**src/rtl/noc2validready_handshake_adapter_if.sv**
```systemverilog
// Bundles the NoC ejection side (flit push plus per-VC avail) and the
// valid/ready output side of the adapter.
interface noc2validready_handshake_adapter_if #(
  parameter int unsigned NumVirtualChannels    = 2,
  parameter int unsigned VirtualChannelIdWidth = 1,
  parameter int unsigned FlitWidth             = 64
);
  logic                             noc_valid;
  logic [VirtualChannelIdWidth-1:0] noc_virtual_channel;
  logic [FlitWidth-1:0]             noc_data;
  logic [NumVirtualChannels-1:0]    noc_avail;
  logic                             valid;
  logic                             ready;
  logic [VirtualChannelIdWidth-1:0] virtual_channel_id;
  logic [FlitWidth-1:0]             data;

  // Upstream router plus downstream IP, seen as a single peer
  modport master (
    output noc_valid, noc_virtual_channel, noc_data, ready,
    input  noc_avail, valid, virtual_channel_id, data
  );

  // The adapter itself
  modport slave (
    input  noc_valid, noc_virtual_channel, noc_data, ready,
    output noc_avail, valid, virtual_channel_id, data
  );
endinterface

```
**src/rtl/noc2validready_handshake_adapter.sv**
```systemverilog
// NoC ejection adapter: per-VC FIFOs fed under avail flow control, drained by a
// round-robin VC arbiter into a registered valid/ready output stage.
module noc2validready_handshake_adapter #(
  parameter int unsigned NumVirtualChannels    = 2,
  parameter int unsigned VirtualChannelIdWidth = 1,
  parameter int unsigned FlitWidth             = 64,
  parameter int unsigned BufferDepth           = 4
) (
  input logic clk,
  input logic rst_n,
  noc2validready_handshake_adapter_if.slave bus
);
  localparam int unsigned PtrWidth = $clog2(BufferDepth);
  localparam int unsigned OccWidth = PtrWidth + 1;

  typedef logic [OccWidth-1:0]              ptr_t;
  typedef logic [VirtualChannelIdWidth-1:0] vc_t;

  logic [FlitWidth-1:0]          mem_q [NumVirtualChannels][BufferDepth];
  ptr_t                          wr_ptr_q [NumVirtualChannels];
  ptr_t                          rd_ptr_q [NumVirtualChannels];
  logic [NumVirtualChannels-1:0] avail_q;
  vc_t                           rr_ptr_q;
  logic                          valid_q;
  vc_t                           vc_id_q;
  logic [FlitWidth-1:0]          data_q;

  logic [NumVirtualChannels-1:0] empty_c;
  logic [NumVirtualChannels-1:0] push_c;
  logic [NumVirtualChannels-1:0] pop_c;
  logic [NumVirtualChannels-1:0] avail_c;
  ptr_t                          occ_next_c;
  vc_t                           grant_c;
  logic                          grant_found_c;
  logic                          load_c;
  logic [FlitWidth-1:0]          head_c;

  // Pushes without avail, or to a VC id that does not exist, match no FIFO and are dropped
  always_comb begin
    empty_c = '0;
    push_c  = '0;
    for (int unsigned v = 0; v < NumVirtualChannels; v++) begin
      empty_c[v] = (wr_ptr_q[v] == rd_ptr_q[v]);
      push_c[v]  = bus.noc_valid && avail_q[v] && (bus.noc_virtual_channel == vc_t'(v));
    end
  end

  // Round-robin: first non-empty VC at or after the RR pointer
  always_comb begin
    grant_c       = '0;
    grant_found_c = 1'b0;
    for (int unsigned i = 0; i < NumVirtualChannels; i++) begin
      for (int unsigned v = 0; v < NumVirtualChannels; v++) begin
        if (!grant_found_c && !empty_c[v] &&
            (((32'(rr_ptr_q) + i) % NumVirtualChannels) == v)) begin
          grant_c       = vc_t'(v);
          grant_found_c = 1'b1;
        end
      end
    end
  end

  assign load_c = (!valid_q || bus.ready) && grant_found_c;

  // Pop select, head mux and next-state avail including this edge's push and pop
  always_comb begin
    pop_c      = '0;
    avail_c    = '0;
    head_c     = '0;
    occ_next_c = '0;
    for (int unsigned v = 0; v < NumVirtualChannels; v++) begin
      if (grant_c == vc_t'(v)) begin
        pop_c[v] = load_c;
        head_c   = mem_q[v][rd_ptr_q[v][PtrWidth-1:0]];
      end
      occ_next_c = wr_ptr_q[v] - rd_ptr_q[v] + ptr_t'(push_c[v]) - ptr_t'(pop_c[v]);
      avail_c[v] = (occ_next_c < ptr_t'(BufferDepth));
    end
  end

  always_ff @(posedge clk or negedge rst_n) begin
    if (!rst_n) begin
      for (int unsigned v = 0; v < NumVirtualChannels; v++) begin
        wr_ptr_q[v] <= '0;
        rd_ptr_q[v] <= '0;
      end
      avail_q  <= '0;
      rr_ptr_q <= '0;
      valid_q  <= 1'b0;
      vc_id_q  <= '0;
      data_q   <= '0;
    end else begin
      avail_q <= avail_c;
      for (int unsigned v = 0; v < NumVirtualChannels; v++) begin
        if (push_c[v]) wr_ptr_q[v] <= wr_ptr_q[v] + ptr_t'(1);
        if (pop_c[v])  rd_ptr_q[v] <= rd_ptr_q[v] + ptr_t'(1);
      end
      if (load_c) begin
        valid_q  <= 1'b1;
        data_q   <= head_c;
        vc_id_q  <= grant_c;
        rr_ptr_q <= (32'(grant_c) == NumVirtualChannels - 1) ? '0 : grant_c + vc_t'(1);
      end else if (bus.ready) begin
        valid_q <= 1'b0;
      end
    end
  end

  // Flit storage carries no reset; occupancy is tracked solely by the pointers
  always_ff @(posedge clk) begin
    for (int unsigned v = 0; v < NumVirtualChannels; v++) begin
      if (push_c[v]) mem_q[v][wr_ptr_q[v][PtrWidth-1:0]] <= bus.noc_data;
    end
  end

  assign bus.noc_avail          = avail_q;
  assign bus.valid              = valid_q;
  assign bus.virtual_channel_id = vc_id_q;
  assign bus.data               = data_q;
endmodule

```
**src/flat_wrapper.sv**
```systemverilog
// flat-port wrapper written by rule: the top's interface ports become plain ports
module noc2validready_handshake_adapter_flat 
#(
  parameter int unsigned NumVirtualChannels    = 2,
  parameter int unsigned VirtualChannelIdWidth = 1,
  parameter int unsigned FlitWidth             = 64,
  parameter int unsigned BufferDepth           = 4
)
  (clk, rst_n, bus_noc_valid, bus_noc_virtual_channel, bus_noc_data, bus_ready, bus_noc_avail, bus_valid, bus_virtual_channel_id, bus_data);
  noc2validready_handshake_adapter_if #(.NumVirtualChannels(NumVirtualChannels), .VirtualChannelIdWidth(VirtualChannelIdWidth), .FlitWidth(FlitWidth)) bus_i ();
  input logic clk;
  input logic rst_n;
  input wire logic [$bits(bus_i.noc_valid)-1:0] bus_noc_valid;
  input wire logic [$bits(bus_i.noc_virtual_channel)-1:0] bus_noc_virtual_channel;
  input wire logic [$bits(bus_i.noc_data)-1:0] bus_noc_data;
  input wire logic [$bits(bus_i.ready)-1:0] bus_ready;
  output wire logic [$bits(bus_i.noc_avail)-1:0] bus_noc_avail;
  output wire logic [$bits(bus_i.valid)-1:0] bus_valid;
  output wire logic [$bits(bus_i.virtual_channel_id)-1:0] bus_virtual_channel_id;
  output wire logic [$bits(bus_i.data)-1:0] bus_data;
  assign bus_i.noc_valid = bus_noc_valid;
  assign bus_i.noc_virtual_channel = bus_noc_virtual_channel;
  assign bus_i.noc_data = bus_noc_data;
  assign bus_i.ready = bus_ready;
  assign bus_noc_avail = bus_i.noc_avail;
  assign bus_valid = bus_i.valid;
  assign bus_virtual_channel_id = bus_i.virtual_channel_id;
  assign bus_data = bus_i.data;
  noc2validready_handshake_adapter #(.NumVirtualChannels(NumVirtualChannels), .VirtualChannelIdWidth(VirtualChannelIdWidth), .FlitWidth(FlitWidth), .BufferDepth(BufferDepth)) u_core (.clk(clk), .rst_n(rst_n), .bus(bus_i));
endmodule
```
**config.mk**
```make
export PLATFORM = asap7
export DESIGN_NAME = noc2validready_handshake_adapter_flat
export DESIGN_NICKNAME = d
export VERILOG_FILES = /design/src/rtl/noc2validready_handshake_adapter_if.sv /design/src/rtl/noc2validready_handshake_adapter.sv /design/src/flat_wrapper.sv
export SDC_FILE = /design/constraint.sdc
export NUM_CORES = 1
export LEC_CHECK = 0
export BUFFER_PORTS_ARGS = -buffer_cell BUFx3_ASAP7_75t_R
export CORE_UTILIZATION = 45
export CORNER = BC
export CTS_CLUSTER_SIZE = 10
export DETAILED_ROUTE_END_ITERATION = 7
export GPL_ROUTABILITY_DRIVEN = 1
export GPL_TIMING_DRIVEN = 0
export PLACE_DENSITY_LB_ADDON = 0.3
export SYNTH_ARGS = -nofsm -noshare
export SYNTH_HDL_FRONTEND = slang
export SYNTH_SLANG_ARGS = --single-unit
```
**constraint.sdc**
```tcl
# times in ps, capacitances in fF
create_clock -name clk -period 275 [get_ports clk]
set_clock_uncertainty 20 [all_clocks]
set_input_delay 55 -clock clk [delete_from_list [all_inputs] [get_ports clk]]
set_output_delay 55 -clock clk [all_outputs]
set_load 10 [all_outputs]
```
==> results of run 1 <==
==> tightest hold or removal path, stage by stage <==
cell	delay, ps
BUFx3	13
OR3x1	20
XNOR2x2	21
==> layout by cell type, fill, tap and decap left out, types with 64 or more instances in the layout <==
cell         netlist  layout
AO21x1           642     642
AO222x2           64      64
BUFx16f            0      66
BUFx2            136     301
BUFx3             65     214
DFFASRHQNx1       81      81
DFFHQNx1         512     512
INVx1            206     206
NAND2x1          128     128
NOR2x1           514     514
OA211x2          128     128
OAI21x1          128     128
OR2x2            129     129
TIEHIx1            1      81
==> path summary, 6_finish.rpt <==
| check | start | to | cells past startpoint |
|---|---|---|---|
| setup / recovery | u_core.wr_ptr_q[4] | u_core.bus.noc_avail[0] | 9 |
| hold / removal | bus_noc_virtual_channel | u_core.wr_ptr_q[3] | 3 |
| setup reg to reg | u_core.wr_ptr_q[4] | u_core.bus.noc_avail[0] | 9 |
| hold reg to reg | u_core.mem_q[0][124] | u_core.mem_q[0][124] | 2 |
| max in group asynchronous | rst_n | u_core.bus.data[18] | 7 |
| min in group asynchronous | rst_n | u_core.bus.data[46] | 5 |
==> where the power goes <==
| group | switching [µW] | total [µW] | internal (µW) |
|---|---|---|---|
| logic | 4610 | 9460 | 4850 |
| clock network | 1360 | 3760 | 2400 |
| registers | 1290 | 7750 | 6460 |
==> through the flow <==
step / hold WS, ps / total power (µW)
6_report: 6.349 / 20970
5_1_grt: 2.006 / 21530
4_1_cts: 0.8872 / 20910
3_5_place_dp: 28.01 / 17090
3_3_place_gp: 28.14 / 16960
2_1_floorplan: 18.10 / 15690
==> logic make-up after synthesis <==
logic type      count (synthesis)  share of synthesized area, %
other cells                     1                       0.01147
buf+inv                       431                         7.341
flops                         593                         47.20
simple gates                  792                         18.31
xor+xnor                       26                         1.105
fa+ha+maj                       4                        0.2141
compound gates                969                         25.81
==> sequential cells by signal (all words and copies together), names as in the netlist <==
name                           flops
u_core.bus.noc_avail               2
u_core.wr_ptr_q                    6
u_core.rd_ptr_q                    6
u_core.mem_q                     512
u_core.rr_ptr_q                    1
u_core.bus.valid                   1
u_core.bus.virtual_channel_id      1
u_core.bus.data                   64
==> area by class of cell <==
class	count	area [µm²]	area share [%]
flip-flops and latches	593	180.0	40.84
multi-input cells	1791	173.4	39.33
clock buffers	105	24.44	5.544
repair buffers	287	23.68	5.372
plain buffers	218	18.53	4.204
inverters	211	9.302	2.110
well taps	268	7.815	1.773
tie cells	81	3.543	0.8038
clock inverters	1	0.1166	0.02646
==> layer usage <==
metal	vias to the layer above	part of all wire (%)
M7	-	0.011
M1	10160	-
M4	221	11
M6	2	0.011
M2	15020	38
M3	1829	48
M5	4	2.6
==> what timing repair did <==
action,in CTS,in global routing
endpoints found under the hold margin,518,26
hold buffers,130,4
setup endpoints to repair,2,2
pin swaps,4,5
resized for setup,0,2
cloned,0,0
setup buffers,11,5
==> impl_results.md, run 1 <==
- F_max: 3.752 GHz
- Htree depth: 3
- Post-route DRC: 0
- Share of cells above drive strength 1: 29.51%
- M3 wire length: 4.571 mm
- Final Cell Area: 440.8 µm²
- Synthesized area: 381.3 µm²
- GR Layer Usage M3: 23.71%
- CP most frequent cell: FAx1
- Area growth, synth to finish: 15.59%
- Routed WL: around 9.5 mm
- Post-synthesis cell type count: 32
- Routed wl M4: 1.041 mm
- Final worst path period share: 96.92%
- DR WL/cell: 2.664 µm
- Number of clock sinks: about 600
- Final ANT Viol Nets: 0
- Peak supply drop: 12.79 mV
- Status: completed
- Critical path arrival: 301 ps
- Busiest grt layer: M2
- Finished Core Util: 52.52%
- Ys async rst share: 13.66%
- Commonest cells post-synth: 642 x AO21x1, 514 x NOR2x1, 512 x DFFHQNx1, 206 x INVx1, 136 x BUFx2
- Worst Hold Class: primary input to register
- ANT cells: 0
- PwrDens: 47580 nW/µm²
- Seq cells post-synth: ~590
- DRT iter0 DRCs: 627
- Num CTS Buffers: 69
- Worst Path Required: 310 ps
- Die Area: 967.8 µm²
- LEAKAGE: 0.2571 µW
- I/O pin count: ~140
- Core Footprint: 839.3 µm²
- Non-filler cells, final: approximately 3.6k
- Top-area cell type share of the netlist area: 39.15%
- GR Layer Usage M4: 2.696%
- Global-route wire length before repair: 14.07 mm
- Via density: 7.659
- Yosys warning count: 1
- Period minus WS final: around 270 ps
- Worst path top cell family by delay: adder cells
- Initial Util: 45.43%
- Top-count cell post-synth: AO21x1
- Top cells by area, synth: DFFHQNx1 39%, AO21x1 15%, NOR2x1 12%, DFFASRHQNx1 8.1%, OA211x2 3.9%
- Skew-Pair Late Insertion Delay: between 70 and 80 ps
- Crit path largest cell delay: 42 ps
- Critical Path Start Type: register
- CP Class: register to register
- Worst setup margin: 8.477 ps
- Final setup fails: 0
- Hold Fails Final Rpt: 0
- GP Congestion: around 0.58
- Worst-Margin Slew: 102.4 ps
- Drt first pass iters: 5
- Top_reg_cell synth: DFFHQNx1
- All-layer global routing usage: 11.59%
- Final TNS setup: 0 ps
- Root Driver: BUFx8
- Max_slew headroom: 68.01%
- CP Capture Type: register
- HPWL Detailed: ~6.6 mm
- Crit path cell chain: BUFx6f -> XOR2x1 -> OA31x2 -> AND2x6 -> FAx1 -> FAx1 -> INVx1 -> AND3x1 -> XNOR2x2
- Chip width: 31.11 µm
- Crit-path slowest cell: DFFASRHQNx1
- Seq/Total Area, Yosys: between 40% and 50%
- Die height: a little over 30 µm
- Cell count after synthesis: roughly 2.8k
- Syn Area/Cell: 0.1354 µm²
- M2 Wirelength: 3.604 mm
- Pre-CTS setup slack: -20.01 ps
- Critical path fanouts, max: 6
- CTS tree: built
- Number of port buffers: ~140
- Dpl cells: 3299
- Max-Cap Viols: 0
- GR Layer Usage M2: 27.57%
- Grt ovf: 0
- FILL cells: 4051
- Vias: 27.23k
- Dpl cell area: 404.6 µm²
- Reg2reg setup slack: 8 ps
- Fin nets: between 3k and 4k
- Unrepaired setup endpoints after global routing: false
- Cell Rows: 107
- Largest area contributor in the netlist: DFFHQNx1
- Slew Limit Fails: 0
- Clock buffer depth: 3
- WP buf/inv: 2
- Largest net degree at the start of global routing: 82
- CTS clk-pin slew, worst paths: 9 ps
- Vias in the first global route: about 25k
(Power assumes the default switching activity.)
==> run 2, diff against run 1 <==
--- a/config.mk
+++ b/config.mk
@@ -12,6 +12,7 @@
 export DETAILED_ROUTE_END_ITERATION = 7
 export GPL_ROUTABILITY_DRIVEN = 1
 export GPL_TIMING_DRIVEN = 0
+export MAX_ROUTING_LAYER = M5
 export PLACE_DENSITY_LB_ADDON = 0.3
 export SYNTH_ARGS = -nofsm -noshare
 export SYNTH_HDL_FRONTEND = slang
==> run 2 against run 1 <==
Net effect: combinational power about the same; highest routed layer is now M5; first-iteration DRC count up 2.4%; routed wire length about the same.
==> impl_results.md, run 2 (same netlist as run 1, synthesis figures left out) <==
- Via density: around 7.6
- F_max: around 3.7 GHz
- Area growth, synth to finish: 15.59%
- I/O pin count: 137
- Chip width: approximately 31 µm
- Busiest grt layer: M2
- Worst Hold Class: primary input to register
- Htree depth: 3
- Flop pwr share: 36.9%
- Vias in the first global route: 24.92k
- Final worst path period share: 97.00%
- Max-Cap Viols: 0
- CTS clk-pin slew, worst paths: a little over 9 ps
- Post-route DRC: 0
- Num CTS Buffers: 69
- GR Layer Usage M3: about a quarter
- Root Driver: BUFx8
- Skew-Pair Late Insertion Delay: 73 ps
- Pint: 13710 µW
- Hold Fails Final Rpt: 0
- Number of port buffers: 135
- Crit path cell chain: BUFx6f -> XOR2x1 -> OA31x2 -> AND2x6 -> FAx1 -> FAx1 -> INVx1 -> AND3x1 -> XNOR2x2
- Crit path largest cell delay: 42 ps
- Core Footprint: 839.3 µm²
- DR WL/cell: approximately 2.7 µm
- Die Area: between 900 and 1000 µm²
- Peak supply drop: 12.79 mV
- Initial Util: 45.43%
- CP Class: register to register
- Max_slew headroom: 68.72%
- CP most frequent cell: FAx1
- Total power: approximately 21000 µW
- Routed WL: 9.462 mm
- Clock Power Share: roughly 18%
- Net Sw Power: slightly above 7000 µW
- Drt first pass iters: 5
- All-layer global routing usage: roughly 15%
- Share of cells above drive strength 1: around 30%
- HPWL Detailed: around 6.6 mm
- Number of clock sinks: ~590
- DRT iter0 DRCs: approximately 640
- Largest net degree at the start of global routing: 82
- Critical path arrival: 302 ps
- Unrepaired setup endpoints after global routing: false
- Die height: 31.11 µm
- FILL cells: 4051
- Final TNS setup: 0 ps
- CP Capture Type: register
- Worst-Margin Slew: about 100 ps
- GP Congestion: about 0.63
- GR Layer Usage M2: 27.72%
- Slew Limit Fails: 0
- Reg2reg setup slack: 8 ps
- Cells on worst reg2reg path: 9
- Commonest non-fill, non-tap cells in the layout: 642 x AO21x1, 514 x NOR2x1, 512 x DFFHQNx1
- Fin nets: 3325
- Non-filler cells, final: about 3.6k
- Global-route wire length before repair: between 10 and 15 mm
- Status: completed
- CTS tree: built
- Dpl cells: 3299
- Grt ovf: 0
- Cell Rows: 107
- Combinational Power Share: 45.1%
- Hold Crit Depth: 3
- Most common cell after layout, fill and taps aside: AO21x1
- Period minus WS final: roughly 270 ps
- Critical Path Start Type: register
- Vias: 27.10k
- Critical path fanouts, max: 6
- ANT cells: 0
- Clock buffer depth: 3
- Crit-path slowest cell: DFFASRHQNx1
- Final ANT Viol Nets: 0
- Worst Path Required: 310 ps
- LEAKAGE: 0.2571 µW
- Net Sw Frac: 34.61%
- GR Layer Usage M4: 2.517%
- Max reg flops: 512
- Final setup fails: 0
- PwrDens: approximately 48000 nW/µm²
run 2: cell counts in the layout (fill, tap and decap cells not counted):
Identical to the previous run, type by type.
run 2: path summary, 6_finish.rpt:
check                                        start                       to
max in group asynchronous                    rst_n      u_core.bus.data[18]
hold / removal             bus_noc_virtual_channel       u_core.wr_ptr_q[3]
min in group asynchronous                    rst_n      u_core.bus.data[46]
setup / recovery                u_core.wr_ptr_q[4]  u_core.bus.noc_avail[0]
hold reg to reg               u_core.mem_q[0][124]     u_core.mem_q[0][124]
setup reg to reg                u_core.wr_ptr_q[4]  u_core.bus.noc_avail[0]
run 2: final cells by class:
class,count,area [µm²],share of cell area (%)
flip-flops and latches,593,180.0,40.84
multi-input cells,1791,173.4,39.33
clock buffers,105,24.44,5.544
repair buffers,287,23.68,5.372
plain buffers,218,18.53,4.204
inverters,211,9.302,2.110
well taps,268,7.815,1.773
tie cells,81,3.543,0.8038
clock inverters,1,0.1166,0.02646
run 2: worst max-delay path, delay by kind of cell, from the launching register on:
kind | cells | cell delay [ps]
DFF | 1 | 42
AOI/OAI and AO/OA | 1 | 21
xor gates and xnor gates | 2 | 40
and+or+nand+nor | 2 | 40
buffers and inverters | 2 | 28
adders and majority gates | 2 | 56
run 2: per-stage QoR:
step,area (µm²),util [%],hold WS (ps),setup slack [ps]
after CTS,439.4,52.35,0.8057,-0.1185
after global placement,404.6,48.20,28.15,-20.48
final,440.8,52.52,5.560,8.241
after detailed placement,404.6,48.20,28.02,-20.08
after global routing,440.8,52.52,2.131,2.383
after floorplan,384.9,-,18.10,-2.925
run 2: layer usage:
layer,up-vias,wire (µm),share of wire [%]
M1,10160,-,-
M2,14940,3631,38
M3,1803,4562,48
M4,197,1024,11
M5,0,243,2.6
M6,0,0,0
M7,-,0,0
run 2: power groups by stage:
stage / combinational (µW) / clock [µW] / sequential, µW
6_report: 9460 / 3760 / 7750
5_1_grt: 9820 / 3880 / 7830
4_1_cts: 9400 / 3770 / 7740
3_5_place_dp: 9260 / 0 / 7830
3_3_place_gp: 9160 / 0 / 7790
2_1_floorplan: 7980 / 0 / 7710
run 2: what timing repair did:
| item | 4_1_cts | 5_1_grt |
|---|---|---|
| hold endpoints to repair | 519 | 26 |
| pin swaps | 4 | 5 |
| hold buffers | 130 | 4 |
| gates resized for setup | 0 | 2 |
| endpoints found under the setup margin | 2 | 2 |
| setup buffers | 11 | 5 |
==> run 3, diff against run 2 <==
==> constraint.sdc (replaced) <==
# times in ps, capacitances in fF
create_clock -name clk -period 280 [get_ports clk]
set_clock_uncertainty 20 [all_clocks]
set_input_delay 56 -clock clk [delete_from_list [all_inputs] [get_ports clk]]
set_output_delay 56 -clock clk [all_outputs]
set_load 10 [all_outputs]
==> run 3 against run 2 <==
Net effect: non-clock buffer count increased by 3; utilization rose by 0.050 points; register-to-register slack got worse by 7 ps; total power shrank 1.5%; via count is 0.34% higher; critical path depth unchanged; fmax is 4.4% lower; largest cell class unchanged; clock-buffer cell count is 2 lower.
==> impl_results.md, run 3 (same netlist as run 1, synthesis figures left out) <==
- Worst Hold Path EP: u_core.mem_q[0][87]
- Max reg flops: 512
- Post-route DRC: 0
- Htree depth: 3
- Worst Hold Class: primary input to register
- Commonest non-fill, non-tap cells in the layout: 642 x AO21x1, 514 x NOR2x1, 512 x DFFHQNx1
- Cells on worst reg2reg path: 9
- Skew-Pair Late Insertion Delay: 76 ps
- WP buf/inv: 2
- PwrDens: 46800 nW/µm²
- Hold Fails Final Rpt: 0
- HPWL Detailed: 6.626 mm
- Worst-Margin Slew: 158.0 ps
- Area growth, synth to finish: 15.70%
- Reg2reg setup slack: roughly 0.9 ps
- Number of port buffers: ~140
- Critical path arrival: 315 ps
- Clock buffer depth: 3
- Number of clock sinks: 593
- Core Footprint: 839.3 µm²
- Routed WL: 9.506 mm
- Final Cell Area: 441.2 µm²
- Peak supply drop: 11.07 mV
- Vias in the first global route: 24.90k
- GP Congestion: 0.6316
- R2R Path End: u_core.bus.noc_avail[1]
- Routed wl M4: just over 1 mm
- Via density: 7.637
- Final setup fails: 0
- M3 wire length: 4.556 mm
- Root Driver: BUFx8
- Slew Limit Fails: 0
- Crit path largest cell delay: 48 ps
- Grt ovf: 0
- Critical Path Start Type: register
- Most common cell after layout, fill and taps aside: AO21x1
- M2 Wirelength: 3.655 mm
- Status: completed
- Final TNS setup: 0 ps
- Finished Core Util: 52.57%
- DR WL/cell: about 2.7 µm
- Crit path cell chain: BUFx3 -> XNOR2x2 -> AO31x2 -> AND2x6 -> FAx1 -> INVx1 -> FAx1 -> AND3x1 -> XNOR2x2
- Final worst path period share: 99.67%
- Fin nets: 3328
- CTS clk-pin slew, worst paths: 9 ps
- Final ANT Viol Nets: 0
- Critical path fanouts, max: 13
- Share of cells above drive strength 1: a little under 30%
- Startpoint of the worst hold path: bus_noc_data[23]
- Flip-flop and latch area: 180.0 µm²
- Unrepaired setup endpoints after global routing: true
- Largest net degree at the start of global routing: 82
- Start of the worst register-to-register path: u_core.rd_ptr_q[3]
- All-layer global routing usage: about 15%
- FILL cells: 4115
- LEAKAGE: 0.2572 µW
- Die height: 31.11 µm
- Drt first pass iters: 4
- Chip width: approximately 31 µm
- ANT cells: 0
- Num CTS Buffers: 69
- Max_slew headroom: about half
- I/O pin count: 137
- CTS tree: built
- Worst path top cell family by delay: flip-flops
- Vias: about 27k
- F_max: 3.583 GHz
- Multi-input logic area: between 150 and 200 µm²
- Dpl cell area: 404.5 µm²
- Hold Crit Depth: 4
- Crit-path slowest cell: DFFASRHQNx1
- CP Class: register to register
- Global-route wire length before repair: 14.09 mm
- Cell Rows: around 110
- Period minus WS final: 279.1 ps
- Die Area: 967.8 µm²
- CP Capture Type: register
- Max-Cap Viols: 0
- Worst Path Required: 316 ps
- Initial Util: 45.43%
- DRT iter0 DRCs: 549
-- run 3: cell count changes in the layout (fill, tap and decap cells not counted), sizes merged --
| cell | delta |
|---|---|
| CKINVDC | +1 |
| BUF | +1 |
| INV | +3 |
-- run 3: where the power goes --
group	switching, µW	leakage, µW	internal [µW]	total, µW
registers	1260	0.0875	6340	7600
logic	4540	0.146	4770	9310
clock network	1390	0.0240	2350	3740
total	7190	0.257	13500	20600
-- run 3: what timing repair did --
action	4_1_cts	5_1_grt
gates cloned	0	0
endpoints found under the hold margin	518	20
gates resized for setup	1	2
setup buffers	9	9
pin swaps	4	5
hold buffers	132	4
setup endpoints to repair	2	2
-- run 3: worst register-to-register path: cells and delay by family (launching register included) --
family,cells,stage delay [ps]
simple gates,2,46
flops,1,48
xor+xnor,2,43
fa+ha+maj,2,50
compound gates,1,20
buf+inv,2,35
-- run 3: cell type report --
cell class / instances / area share [%]
tie: 81 / 0.8030
buffer: 218 / 4.200
clock inverter: 5 / 0.2115
sequential: 593 / 40.80
multi-input combinational: 1791 / 39.29
inverter: 211 / 2.108
tap: 268 / 1.771
timing repair buffer: 290 / 5.367
clock buffer: 103 / 5.449
-- run 3: how the worst max path moves through the flow --
| stage | start | endpoint | slack, ps | cells after the start |
|---|---|---|---|---|
| 2_1_floorplan | u_core.rd_ptr_q[4] | u_core.bus.noc_avail[0] | -0.1 | 10 |
| 3_3_place_gp | bus_ready | u_core.bus.noc_avail[0] | -19 | 10 |
| 3_5_place_dp | bus_ready | u_core.bus.noc_avail[0] | -19 | 10 |
| 4_1_cts | u_core.rd_ptr_q[3] | u_core.bus.noc_avail[1] | -3 | 10 |
| 5_1_grt | u_core.rd_ptr_q[3] | u_core.bus.noc_avail[1] | -5 | 9 |
| 6_report | u_core.rd_ptr_q[3] | u_core.bus.noc_avail[1] | 0.9 | 9 |
-- run 3: layer usage --
layer	track usage, %	up-vias	share of wire (%)
M1	-	10170	-
M2	27.66	15000	38
M4	2.712	223	11
M5	2.658	0	2.9
M6	-	0	0
M3	23.70	1805	48
M7	-	-	0
-- run 3: stage by stage --
stage | total power [µW] | hold slack (ps) | cells | worst slack [ps]
global placement | 16650 | 28.14 | 3299 | -18.88
detailed placement | 16790 | 28.08 | 3299 | -18.77
floorplan | 15410 | 19.10 | 2896 | -0.1497
finish | 20650 | 7.271 | 3560 | 0.9229
CTS | 20590 | 0.2804 | 3547 | -2.716
global route | 21200 | 3.264 | 3560 | -4.976
